### src/rtl/rv32_mod_decode_stage.sv
// Instruction-decode stage: a parcel-alignment buffer that re-aligns 16/32-bit RV32
// instructions out of 32-bit fetch words, feeding a registered decoder with valid/ready output.
module rv32_mod_decode_stage #(
  parameter int          PARCEL_DEPTH = 4,
  parameter bit          ENABLE_C     = 1'b1,
  parameter logic [31:0] RESET_PC     = 32'h0000_0000
) (
  input  logic        clk,
  input  logic        rst_n,
  input  logic        fetch_valid,
  output logic        fetch_ready,
  input  logic [31:0] fetch_word,
  input  logic        flush,
  input  logic [31:0] flush_pc,
  output logic        out_valid,
  input  logic        out_ready,
  output logic [31:0] out_pc,
  output logic [31:0] out_instruction,
  output logic [4:0]  rf_read0_index,
  output logic [4:0]  rf_read1_index,
  output logic [4:0]  rf_write0_index,
  output logic [5:0]  instruction_format,
  output logic [5:0]  func,
  output logic        is_mem_or_io,
  output logic        is_compressed,
  output logic        is_illegal
);
  localparam int CW = $clog2(PARCEL_DEPTH + 1);

  logic [15:0]   parcel_reg  [PARCEL_DEPTH];
  logic [15:0]   parcel_next [PARCEL_DEPTH];
  logic [CW-1:0] count_reg;
  logic [CW-1:0] count_next;
  logic [CW-1:0] keep;
  logic [31:0]   pc_reg;
  logic          drop_reg;

  logic        head_is16;
  logic        avail;
  logic        accept;
  logic        load;
  logic [1:0]  pop_n;
  logic [1:0]  push_n;
  logic [15:0] push_lo;
  logic [15:0] push_hi;

  assign head_is16   = parcel_reg[0][1:0] != 2'b11;
  assign avail       = (count_reg != '0) && (head_is16 || count_reg >= CW'(2));
  assign fetch_ready = (count_reg <= CW'(PARCEL_DEPTH - 2)) && !flush;
  assign accept      = fetch_valid && fetch_ready;
  assign load        = avail && (!out_valid || out_ready);
  assign pop_n       = !load ? 2'd0 : (head_is16 ? 2'd1 : 2'd2);
  assign push_n      = !accept ? 2'd0 : (drop_reg ? 2'd1 : 2'd2);
  // After a redirect to an odd-parcel PC the low half of the first word is skipped.
  assign push_lo     = drop_reg ? fetch_word[31:16] : fetch_word[15:0];
  assign push_hi     = fetch_word[31:16];
  assign keep        = count_reg - CW'(pop_n);
  assign count_next  = keep + CW'(push_n);

  // Slot 0 is always the head: surviving parcels shift down, new parcels land after them.
  for (genvar gi = 0; gi < PARCEL_DEPTH; gi++) begin : g_slot
    logic [15:0] nxt1;
    logic [15:0] nxt2;
    logic [15:0] shifted;
    if (gi + 1 < PARCEL_DEPTH) begin : g_n1
      assign nxt1 = parcel_reg[gi+1];
    end else begin : g_z1
      assign nxt1 = '0;
    end
    if (gi + 2 < PARCEL_DEPTH) begin : g_n2
      assign nxt2 = parcel_reg[gi+2];
    end else begin : g_z2
      assign nxt2 = '0;
    end
    assign shifted = (pop_n == 2'd2) ? nxt2 : ((pop_n == 2'd1) ? nxt1 : parcel_reg[gi]);
    assign parcel_next[gi] =
        (CW'(gi) < keep)                                     ? shifted :
        (CW'(gi) == keep && push_n != 2'd0)                  ? push_lo :
        (CW'(gi) == keep + CW'(1) && push_n == 2'd2)         ? push_hi :
                                                               parcel_reg[gi];
  end

  logic [31:0] instr;
  logic [4:0]  opcode;
  logic [2:0]  funct3;
  logic        f_r, f_i, f_s, f_b, f_u, f_j, opc_mem, opc_ill;
  logic [4:0]  d_r0, d_r1, d_w0;
  logic [5:0]  d_fmt, d_func;
  logic        d_mem, d_ill;

  assign instr  = head_is16 ? {16'h0000, parcel_reg[0]} : {parcel_reg[1], parcel_reg[0]};
  assign opcode = instr[6:2];
  assign funct3 = instr[14:12];

  always_comb begin
    f_r = 1'b0; f_i = 1'b0; f_s = 1'b0; f_b = 1'b0; f_u = 1'b0; f_j = 1'b0;
    opc_mem = 1'b0;
    opc_ill = 1'b0;
    case (opcode)
      5'b00100, 5'b00110, 5'b11001, 5'b11100: f_i = 1'b1;
      5'b00000: begin f_i = 1'b1; opc_mem = 1'b1; end
      5'b01101, 5'b00101: f_u = 1'b1;
      5'b11011: begin f_u = 1'b1; f_j = 1'b1; end
      5'b01100: f_r = 1'b1;
      5'b11000: begin f_s = 1'b1; f_b = 1'b1; end
      5'b01000: begin f_s = 1'b1; opc_mem = 1'b1; end
      5'b00011: ;
      default:  opc_ill = 1'b1;
    endcase
  end

  always_comb begin
    d_r0   = '0;
    d_r1   = '0;
    d_w0   = '0;
    d_fmt  = '0;
    d_func = '0;
    d_mem  = 1'b0;
    d_ill  = 1'b0;
    if (head_is16) begin
      d_ill = !ENABLE_C || (parcel_reg[0] == 16'h0000);
    end else begin
      d_r0   = f_u ? 5'd0 : instr[19:15];
      d_r1   = (f_u || f_i) ? 5'd0 : instr[24:20];
      d_w0   = f_s ? 5'd0 : instr[11:7];
      d_fmt  = {f_r, f_i, f_s, f_b, f_u, f_j};
      d_func = {opcode == 5'b11001, opcode == 5'b01101,
                instr[30] && (!f_i || funct3 == 3'b101), funct3};
      d_mem  = opc_mem;
      d_ill  = opc_ill;
    end
  end

  always_ff @(posedge clk) begin
    if (!rst_n) begin
      count_reg          <= '0;
      pc_reg             <= RESET_PC;
      drop_reg           <= 1'b0;
      out_valid          <= 1'b0;
      out_pc             <= '0;
      out_instruction    <= '0;
      rf_read0_index     <= '0;
      rf_read1_index     <= '0;
      rf_write0_index    <= '0;
      instruction_format <= '0;
      func               <= '0;
      is_mem_or_io       <= 1'b0;
      is_compressed      <= 1'b0;
      is_illegal         <= 1'b0;
    end else if (flush) begin
      count_reg <= '0;
      pc_reg    <= flush_pc & ~32'h1;
      drop_reg  <= flush_pc[1];
      out_valid <= 1'b0;
    end else begin
      count_reg <= count_next;
      if (accept) drop_reg <= 1'b0;
      if (load) begin
        out_valid          <= 1'b1;
        out_pc             <= pc_reg;
        out_instruction    <= instr;
        rf_read0_index     <= d_r0;
        rf_read1_index     <= d_r1;
        rf_write0_index    <= d_w0;
        instruction_format <= d_fmt;
        func               <= d_func;
        is_mem_or_io       <= d_mem;
        is_compressed      <= head_is16;
        is_illegal         <= d_ill;
        pc_reg             <= pc_reg + (head_is16 ? 32'd2 : 32'd4);
      end else if (out_ready) begin
        out_valid <= 1'b0;
      end
    end
  end

  // Parcel data needs no reset: count_reg alone defines which slots are live.
  always_ff @(posedge clk) begin
    parcel_reg <= parcel_next;
  end
endmodule

### config.mk
export PLATFORM = asap7
export DESIGN_NAME = rv32_mod_decode_stage
export DESIGN_NICKNAME = d
export VERILOG_FILES = /design/src/rtl/rv32_mod_decode_stage.sv
export SDC_FILE = /design/constraint.sdc
export NUM_CORES = 1
export LEC_CHECK = 0
export ABC_AREA = 1
export BUFFER_PORTS_ARGS = -buffer_cell BUFx3_ASAP7_75t_R
export CORE_ASPECT_RATIO = 1.1
export CORE_MARGIN = 2.5
export CORE_UTILIZATION = 50
export CORNER = BC
export CTS_CLUSTER_SIZE = 40
export DETAILED_ROUTE_END_ITERATION = 8
export GPL_ROUTABILITY_DRIVEN = 0
export PLACE_DENSITY = 0.72
export SLEW_MARGIN = 20
export SYNTH_ARGS = -nofsm -noshare
export SYNTH_HDL_FRONTEND = slang
export SYNTH_SLANG_ARGS = --single-unit
### constraint.sdc
# times in ps, capacitances in fF
create_clock -name clk -period 764 [get_ports clk]
set_input_delay 114.6 -clock clk [delete_from_list [all_inputs] [get_ports clk]]
set_output_delay 114.6 -clock clk [all_outputs]
set_load 1 [all_outputs]
==> results.json, run 1 <==
{
  "ys_warn_count": 1,
  "postLayoutCoreUtil_pct": 56.9,
  "die_y_um": 24.6,
  "p_leak_nw": 123,
  "yosys.area.top_type": "DFFHQNx1",
  "cts_buffers": 17,
  "grt_max_degree": 90,
  "grt_setup_unrepaired": "no",
  "ys.flop_type": "DFFHQNx1",
  "ctsHoldBuffers": 0,
  "synth_seq_cells": 193,
  "drcViolationCount": 0,
  "hpwl_um": 3030,
  "clkSinkCount": 193,
  "clk_path_buf_depth": 2,
  "max_freq_ghz": 2.07,
  "drv_slew": 0,
  "power.density_nw_per_um2": 6430,
  "wl_um": 4020,
  "use_m4_pct": 2.74,
  "ant_nets": 0,
  "cts.clk_slew.worst_paths_ps": 16,
  "startpoint_type": "input pin",
  "crit_family": "simple AND/OR/NAND/NOR gates",
  "min_period_ps": 484,
  "arrival_ps": 532,
  "fin_tns_setup_ps": 0,
  "path_cells": "BUFx3 -> NOR2x2 -> INVx1 -> AOI21x1 -> INVx2 -> NAND2x2 -> INVx4 -> NAND2x2 -> NOR2x2 -> AO21x1 -> OAI21x1",
  "endpoint_kind": "flip-flop",
  "syn_nets": 1579,
  "postSynthAreaPerCell_um2": 0.116,
  "grt_pass1_wl_um": 6250,
  "layout_commonest_cell": "INVx1",
  "via_per_inst": 7.16,
  "netlist-cell-type-count": 35,
  "dr.first_iter.drc_count": 276,
  "max_cap_violations": 0,
  "diodes": 0,
  "dp_slack_ps": 227,
  "critPathBufInv": 4,
  "num_vias": 12598,
  "fin_crit_sh_pct": 63.3,
  "firstDrtPassIters": 4,
  "setup_slack_ps": 280,
  "worstHoldPathType": "flip-flop to flip-flop",
  "num_rows": 71,
  "max-vdd-ir-drop_uv": 2200,
  "use_m2_pct": 19.0,
  "relSlewSlack_pct": 28.1,
  "yosysSeqAreaShare_pct": 32.2,
  "worst_slew_pin_slew_ps": 230,
  "drive_gt1_share_pct": 24.3,
  "critPathKind": "input pin to flip-flop",
  "async_flop_share_pct": 0,
  "htreeDepth": 4,
  "root_buffer": "BUFx4",
  "io_pins": 165,
  "synthesis.area_um2": 175,
  "start_util_pct": 51.3,
  "cts_setup_buffers": 0,
  "placedCellCount": 1729,
  "netlist_instances": 1510,
  "die_area_um2": 562,
  "fin_nets": 1675,
  "hold_violations": 0,
  "wl_per_cell_um": 2.28,
  "setup_viol": 0,
  "cts_resized": 0,
  "crit_fanout": 31,
  "chipWidth_um": 22.8,
  "groute.usage.overall_pct": 8.59,
  "status": "finished clean",
  "timing.hold.ws_ps": 45.2,
  "critPathRequiredTime_ps": 812,
  "final_cell_mix": "INVx1 (239), DFFHQNx1 (193), BUFx3 (171)",
  "synth_top_area_share_pct": 32.2,
  "core-area_um2": 341,
  "worst_path_max_delay_cell": "NAND2x2",
  "grt_pass1_vias": 11483,
  "instances_no_fill": 1760,
  "gr-total-overflow": 0,
  "cts_tree": "built",
  "portBuffers": 162,
  "areaGrowthSynthToFinish_pct": 10.8,
  "insertion_delay_ps": 66,
  "skew_ps": 4.77,
  "grt_use_m3_pct": 17.6,
  "synth_area_leaders": "DFFHQNx1 (32%), OAI21x1 (11%), NAND2x1 (8.3%)",
  "busiest_layer": "M2",
  "critical-path-max-stage-delay_ps": 81
}
==> cells in the mapped netlist (all sizes together), types with 2 or more instances <==
master    n
INV     245
DFFHQN  193
NAND2   170
OAI21   158
NOR2    127
AO21    111
BUF      97
AOI21    84
AND2     75
OA21     63
AND3     49
NAND3    33
OA211    26
AO22     16
NOR3     16
AO32      9
OR4       9
AND4      8
AOI22     8
OR2       6
XOR2      2
==> metal layers <==
metal / vias up / part of all wire (%) / routed length (um)
M7: - / 0 / 0
M6: 0 / 0 / 0
M5: 0 / 3.4 / 136
M4: 108 / 8.9 / 358
M3: 616 / 49 / 1980
M2: 6803 / 39 / 1550
M1: 5071 / - / -
==> area by class of cell <==
cell class | count | area, um^2
well taps | 142 | 4.14
multi-input cells | 974 | 100
inverters | 245 | 10.8
repair buffers | 174 | 15.6
clock buffers | 22 | 4.87
tie cells | 1 | 0.0437
flip-flops and latches | 193 | 56.3
fillers | 1865 | 147
clock inverters | 9 | 1.78
==> through the flow <==
| step | area (um^2) | total power, mW |
|---|---|---|
| 2_1_floorplan | 175 | 0.856 |
| 4_1_cts | 194 | 1.25 |
| 3_3_place_gp | 186 | 0.904 |
| 6_report | 194 | 1.25 |
| 5_1_grt | 194 | 1.28 |
| 3_5_place_dp | 187 | 0.909 |
==> final timing paths <==
kind | start | to | slack [ps] | depth (start not counted)
setup / recovery | out_ready | parcel_reg[59] | 280 | 11
hold / removal | parcel_reg[56] | rf_write0_index[1] | 45 | 2
setup reg to reg | out_valid | parcel_reg[59] | 296 | 10
hold reg to reg | parcel_reg[56] | rf_write0_index[1] | 45 | 2
==> power breakdown <==
part	internal, mW	switching (mW)
sequential	0.485	0.0369
combinational	0.146	0.228
clock	0.190	0.159
total	0.821	0.425
==> kinds of logic after synthesis <==
logic type      count (synthesis)  share of synthesized area (%)
compound gates                477                           29.8
xor+xnor                        2                          0.184
buf+inv                       342                           10.5
flops                         193                           32.2
other cells                     1                         0.0250
simple gates                  495                           27.2
==> worst min-delay path, stage by stage (launching register included) <==
cell and delay (ps):
DFFHQNx1 41, OR4x1 16, AOI21x1 7
No activity file was read; power rests on OpenSTA's default activity.
==> run 2: changes to the inputs <==
Settings changed: ABC_AREA 1 to 0, PLACE_DENSITY 0.72 to 0.75.
Clock period 764 ps to 405 ps, I/O delays scaled along.
==> run 2 against run 1 <==
Worst setup slack got worse by 190 ps. Clock-buffer cell count up 6. Highest routed layer unchanged. Design area decreased by 14%. Clock power grew 100%. Power up 51%. Register-to-register slack worse by 210 ps. Synthesized area down 15%. Largest cell class unchanged.
==> results.json, run 2 <==
{
  "fill_cells": 1513,
  "synth_area_leaders": "DFFHQNx1 (38%), AND2x2 (5.9%), NAND2x1 (5.5%)",
  "placed_area_um2": 161,
  "reg2reg_depth": 6,
  "crit_family": "compound AO/OA/AOI/OAI gates",
  "die_y_um": 23.1,
  "p_switching_uw": 483,
  "path_cells": "OR2x2 -> AO21x1 -> AND2x4 -> BUFx3 -> AO32x1 -> OA21x2",
  "drive_gt1_share_pct": 36.8,
  "portBuffers": 162,
  "syn_nets": 1263,
  "max-vdd-ir-drop_uv": 7580,
  "worst_path_max_delay_cell": "AND2x4",
  "ctsHoldBuffers": 0,
  "insertion_delay_ps": 64,
  "gr-total-overflow": 0,
  "layout_commonest_cell": "DFFHQNx1",
  "fin_tns_setup_ps": 0,
  "synth_seq_cells": 193,
  "drv_slew": 0,
  "drcViolationCount": 0,
  "cts.clk_slew.worst_paths_ps": 14,
  "ys_warn_count": 1,
  "p_sw_share_pct": 25.7,
  "startpoint_type": "flip-flop",
  "cts_buffers": 17,
  "p_int_mw": 1.40,
  "reg2reg_from": "parcel_reg[49]",
  "hpwl_um": 2670,
  "grt_max_degree": 66,
  "status": "finished clean",
  "diodes": 0,
  "multi_input_area_um2": 78.3,
  "ant_nets": 0,
  "max_freq_ghz": 3.17,
  "skew_ps": 4.57,
  "groute.usage.overall_pct": 8.50,
  "reg2reg_slack_ps": 90,
  "core-area_um2": 292,
  "clock_power_share_pct": 37.4,
  "via_per_inst": 7.74,
  "yosys.area.top_type": "DFFHQNx1",
  "max_cap_violations": 0,
  "io_pins": 165,
  "ys.flop_type": "DFFHQNx1",
  "cts_tree": "built",
  "postSynthAreaPerCell_um2": 0.125,
  "num_rows": 66,
  "async_flop_share_pct": 0,
  "relSlewSlack_pct": 65.2,
  "yosysMostFrequentCell": "DFFHQNx1",
  "start_util_pct": 51.0,
  "worst_slew_pin_slew_ps": 111,
  "fin_crit_sh_pct": 77.8,
  "htreeDepth": 4,
  "hold_violations": 0,
  "synth_top_area_share_pct": 37.8,
  "num_vias": 11101,
  "grt_setup_unrepaired": "no",
  "cts_setup_buffers": 0,
  "wl_um": 3590,
  "crit_fanout": 54,
  "areaGrowthSynthToFinish_pct": 12.3,
  "firstDrtPassIters": 4,
  "die_area_um2": 495,
  "clk_path_buf_depth": 2,
  "critical-path-max-stage-delay_ps": 58,
  "endpoint_kind": "flip-flop",
  "final_cell_mix": "DFFHQNx1 (193), BUFx3 (173), INVx1 (152)",
  "endpoint": "pc_reg[22]",
  "worstHoldPathType": "input pin to flip-flop",
  "min_period_ps": 315,
  "grt_pass1_wl_um": 5450,
  "synthesis.area_um2": 149,
  "dr.first_iter.drc_count": 280,
  "setup_viol": 0,
  "power.density_nw_per_um2": 11300,
  "final_area_um2": 167,
  "netlist_instances": 1194,
  "critPathKind": "flip-flop to flip-flop",
  "r2r_end": "pc_reg[22]",
  "critPathRequiredTime_ps": 466,
  "yosysSeqAreaShare_pct": 37.8,
  "grt_pass1_vias": 9934,
  "crit_cells": 6,
  "fin_nets": 1360,
  "regArea_um2": 56.3,
  "pwr-share-comb_pct": 15.6,
  "synth_common_cells": "DFFHQNx1 (193), INVx1 (152), AND2x2 (101)",
  "netlist-cell-type-count": 38,
  "clkSinkCount": 193,
  "root_buffer": "BUFx4",
  "startpoint": "parcel_reg[49]",
  "critPathBufInv": 1,
  "cts_resized": 0,
  "wl_per_cell_um": 2.50,
  "chipWidth_um": 21.4,
  "pwr-share-seq_pct": 47.1,
  "p_leak_nw": 112,
  "arrival_ps": 376
}
-- run 2: cell count changes after synthesis, moves of 26 or more --
cell	previous run	this run
AND2x2	75	101
AOI21x1	84	10
NAND2x1	165	94
AO21x1	111	73
AO221x1	0	33
OA211x2	26	64
OAI21x1	158	11
OAI22x1	0	31
INVx1	239	152
NAND3x1	33	1
NOR2x1	125	34
OR3x1	1	27
-- run 2: layer usage --
layer  share of wire (%)  track usage [%]  vias to the layer above  wire, um
M5                   4.7             2.92                        0       170
M7                     0                0                        -         0
M2                    39             19.8                     5950      1400
M3                    45             15.7                      696      1620
M1                     -                -                     4343         -
M4                    11             3.21                      112       397
M6                     0                0                        0         0
-- run 2: layout make-up --
class | instances | area share [%]
tie cells | 1 | 0.0262
repair buffers | 176 | 9.32
well taps | 132 | 2.30
clock buffers | 28 | 3.68
multi-input cells | 750 | 46.9
clock inverters | 2 | 0.122
inverters | 152 | 3.98
flip-flops and latches | 193 | 33.7
-- run 2: worst min-delay path by stage --
stage	start	to	slack, ps	cells after the start
4_1_cts	flush_pc[11]	pc_reg[11]	7	3
2_1_floorplan	parcel_reg[63]	parcel_reg[63]	37	1
5_1_grt	flush_pc[11]	pc_reg[11]	4	3
6_report	flush_pc[11]	pc_reg[11]	8	3
3_5_place_dp	out_pc[24]	out_pc[24]	40	1
3_3_place_gp	out_pc[24]	out_pc[24]	40	1
-- run 2: tightest hold or removal path, stage by stage --
cell,delay [ps]
BUFx3,10
NAND2x1,7
AOI21x1,7
-- run 2: cell families (layout without fill, tap and decap cells) --
| group | after synthesis | after routing | share of synthesized area, % |
|---|---|---|---|
| AO/OA/AOI/OAI | 344 | 344 | 27.3 |
| XOR/XNOR | 12 | 12 | 1.29 |
| buffers and inverters | 250 | 358 | 9.55 |
| flip-flops | 193 | 193 | 37.8 |
| other | 1 | 1 | 0.0294 |
| AND/OR/NAND/NOR | 394 | 394 | 24.0 |
-- run 2: stage by stage --
stage	util (%)	worst slack [ps]	hold WS [ps]	std cells	power, mW
floorplan	-	145	36.7	1194	1.14
global placement	55.1	83.4	40.3	1404	1.20
detailed placement	55.1	84.4	40.4	1404	1.20
CTS	57.3	97.2	7.47	1434	1.88
global route	57.3	79.9	3.79	1434	1.92
finish	57.3	90.0	8.35	1434	1.88
-- run 2: power by group through the flow --
| stage | Clock (mW) | Combinational [mW] | Sequential, mW |
|---|---|---|---|
| CTS | 0.705 | 0.293 | 0.884 |
| global route | 0.725 | 0.307 | 0.888 |
| detailed placement | 0 | 0.292 | 0.907 |
| finish | 0.702 | 0.293 | 0.885 |
| floorplan | 0 | 0.255 | 0.883 |
| global placement | 0 | 0.289 | 0.906 |
==> run 3: changes to the inputs <==
Settings changed: PLACE_DENSITY 0.75 to 0.73.
Clock period 405 ps to 320 ps, I/O delays scaled along.
==> run 3 against run 2 <==
Global-route usage is essentially flat. Clock-buffer cell count decreased by 3. Sequential power rose by 27%. Critical path depth is 1 higher. Critical endpoint is now g_slot[0].nxt2[10].
==> results.json, run 3 (synthesized netlist as in run 2, its figures left out) <==
{
  "max_cap_violations": 0,
  "hold_violations": 0,
  "placedCellCount": 1419,
  "reg2reg_depth": 7,
  "chipWidth_um": 21.4,
  "worst_slew_pin_slew_ps": 101,
  "grt_setup_unrepaired": "no",
  "pwr-share-comb_pct": 15.6,
  "instances_no_fill": 1451,
  "core-area_um2": 292,
  "endpoint_kind": "flip-flop",
  "critPathBufInv": 1,
  "startpoint_type": "flip-flop",
  "path_cells": "NAND2x1 -> AO21x1 -> AND2x2 -> AOI221x1 -> BUFx3 -> NAND2x1 -> OA21x2",
  "worst_path_max_delay_cell": "DFFHQNx1",
  "via_per_inst": 7.77,
  "whs_path_depth": 3,
  "ant_nets": 0,
  "dp_slack_ps": 44.6,
  "htreeDepth": 4,
  "timing.hold.ws_ps": 4.79,
  "power.density_nw_per_um2": 14200,
  "use_m4_pct": 2.96,
  "num_vias": 11271,
  "wl_m2_um": 1450,
  "final_cell_mix": "DFFHQNx1 (193), BUFx3 (187), INVx1 (152)",
  "root_buffer": "BUFx4",
  "drv_slew": 0,
  "grt_pass1_vias": 9916,
  "cts.clk_slew.worst_paths_ps": 15,
  "critPathRequiredTime_ps": 376,
  "critical-path-max-stage-delay_ps": 65,
  "cts_buffers": 17,
  "wl_um": 3610,
  "clock_power_share_pct": 37.8,
  "die_area_um2": 495,
  "arrival_ps": 330,
  "wl_m4_um": 366,
  "max_freq_ghz": 3.65,
  "worstHoldPathType": "input pin to flip-flop",
  "reg2reg_slack_ps": 46,
  "busiest_layer": "M2",
  "hold_start": "fetch_word[17]",
  "io_pins": 165,
  "cts_setup_buffers": 0,
  "cp_common_cell": "NAND2x1",
  "p_sw_share_pct": 26.2,
  "grt_pass1_wl_um": 5460,
  "num_rows": 66,
  "grt_use_m3_pct": 15.9,
  "reg2reg_from": "count_reg[2]",
  "dr.first_iter.drc_count": 372,
  "clkSinkCount": 193,
  "fin_tns_setup_ps": 0,
  "p_leak_nw": 114,
  "fin_crit_sh_pct": 85.5,
  "drive_gt1_share_pct": 37.6,
  "min_period_ps": 274,
  "portBuffers": 162,
  "use_m2_pct": 20.0,
  "clk_path_buf_depth": 2,
  "setup_slack_ps": 46.4,
  "drcViolationCount": 0,
  "hpwl_um": 2720,
  "diodes": 0,
  "grt_max_degree": 54,
  "max-vdd-ir-drop_uv": 9570,
  "wl_m3_um": 1630,
  "start_util_pct": 51.0,
  "relSlewSlack_pct": 68.4,
  "fin_nets": 1377,
  "layout_commonest_cell": "DFFHQNx1",
  "p_switching_uw": 628,
  "r2r_end": "g_slot[0].nxt2[10]",
  "firstDrtPassIters": 4,
  "groute.usage.overall_pct": 8.50,
  "min_to": "g_slot[1].nxt2[1]",
  "status": "finished clean",
  "cts_tree": "built",
  "crit_family": "simple AND/OR/NAND/NOR gates",
  "die_y_um": 23.1,
  "skew_ps": 5.33,
  "setup_viol": 0,
  "p_int_mw": 1.77,
  "totalPowerFinal_mw": 2.40,
  "critPathKind": "flip-flop to flip-flop",
  "pwr-share-seq_pct": 46.6,
  "crit_fanout": 32,
  "wl_per_cell_um": 2.49,
  "insertion_delay_ps": 66,
  "areaGrowthSynthToFinish_pct": 13.6,
  "gr-total-overflow": 0
}
-- run 3: how the worst max path moves through the flow --
stage	endpoint	start	slack [ps]	cells past startpoint
after floorplan	g_slot[0].nxt2[10]	flush	73	9
after global placement	g_slot[0].nxt2[7]	parcel_reg[48]	43	7
after detailed placement	g_slot[0].nxt2[12]	parcel_reg[48]	45	7
after CTS	g_slot[0].nxt2[10]	parcel_reg[48]	48	7
after global routing	g_slot[0].nxt2[8]	parcel_reg[48]	35	7
final	g_slot[0].nxt2[10]	count_reg[2]	46	7
-- run 3: metrics by stage --
step	utilization, %	instance area, um^2
after floorplan	-	149
after global placement	55.6	162
after detailed placement	55.6	162
after CTS	58.0	169
after global routing	58.0	169
final	58.0	169
-- run 3: area by class of cell --
| cell class | count | area (um^2) |
|---|---|---|
| Clock buffer | 25 | 6.02 |
| Clock inverter | 5 | 0.714 |
| Fill cell | 1520 | 123 |
| Inverter | 152 | 6.65 |
| Multi-Input combinational cell | 750 | 78.3 |
| Sequential cell | 193 | 56.3 |
| Tap cell | 132 | 3.85 |
| Tie cell | 1 | 0.0437 |
| Timing Repair Buffer | 193 | 17.1 |
-- run 3: worst reg2reg max path, stage by stage (launching register included) --
cell	delay, ps
DFFHQNx1	65
NAND2x1	26
AO21x1	28
AND2x2	44
AOI221x1	18
BUFx3	37
NAND2x1	28
OA21x2	18
-- run 3: layer usage --
metal  vias to the layer above  part of all wire, %
M7                           -                    0
M6                           0                    0
M5                           2                  4.5
M4                         111                   10
M3                         691                   45
M2                        6090                   40
M1                        4377                    -
-- run 3: power groups by stage --
stage	logic, mW	registers (mW)	clock network [mW]
2_1_floorplan	0.323	1.12	0
6_report	0.375	1.12	0.908
5_1_grt	0.393	1.12	0.937
3_5_place_dp	0.373	1.15	0
3_3_place_gp	0.370	1.15	0
4_1_cts	0.375	1.12	0.910
-- run 3: what timing repair did --
| item | in CTS | in global routing |
|---|---|---|
| setup endpoints to repair | 0 | 0 |
| hold buffers | 2 | 0 |
| endpoints found under the hold margin | 2 | 0 |
| resized for setup | 0 | 0 |
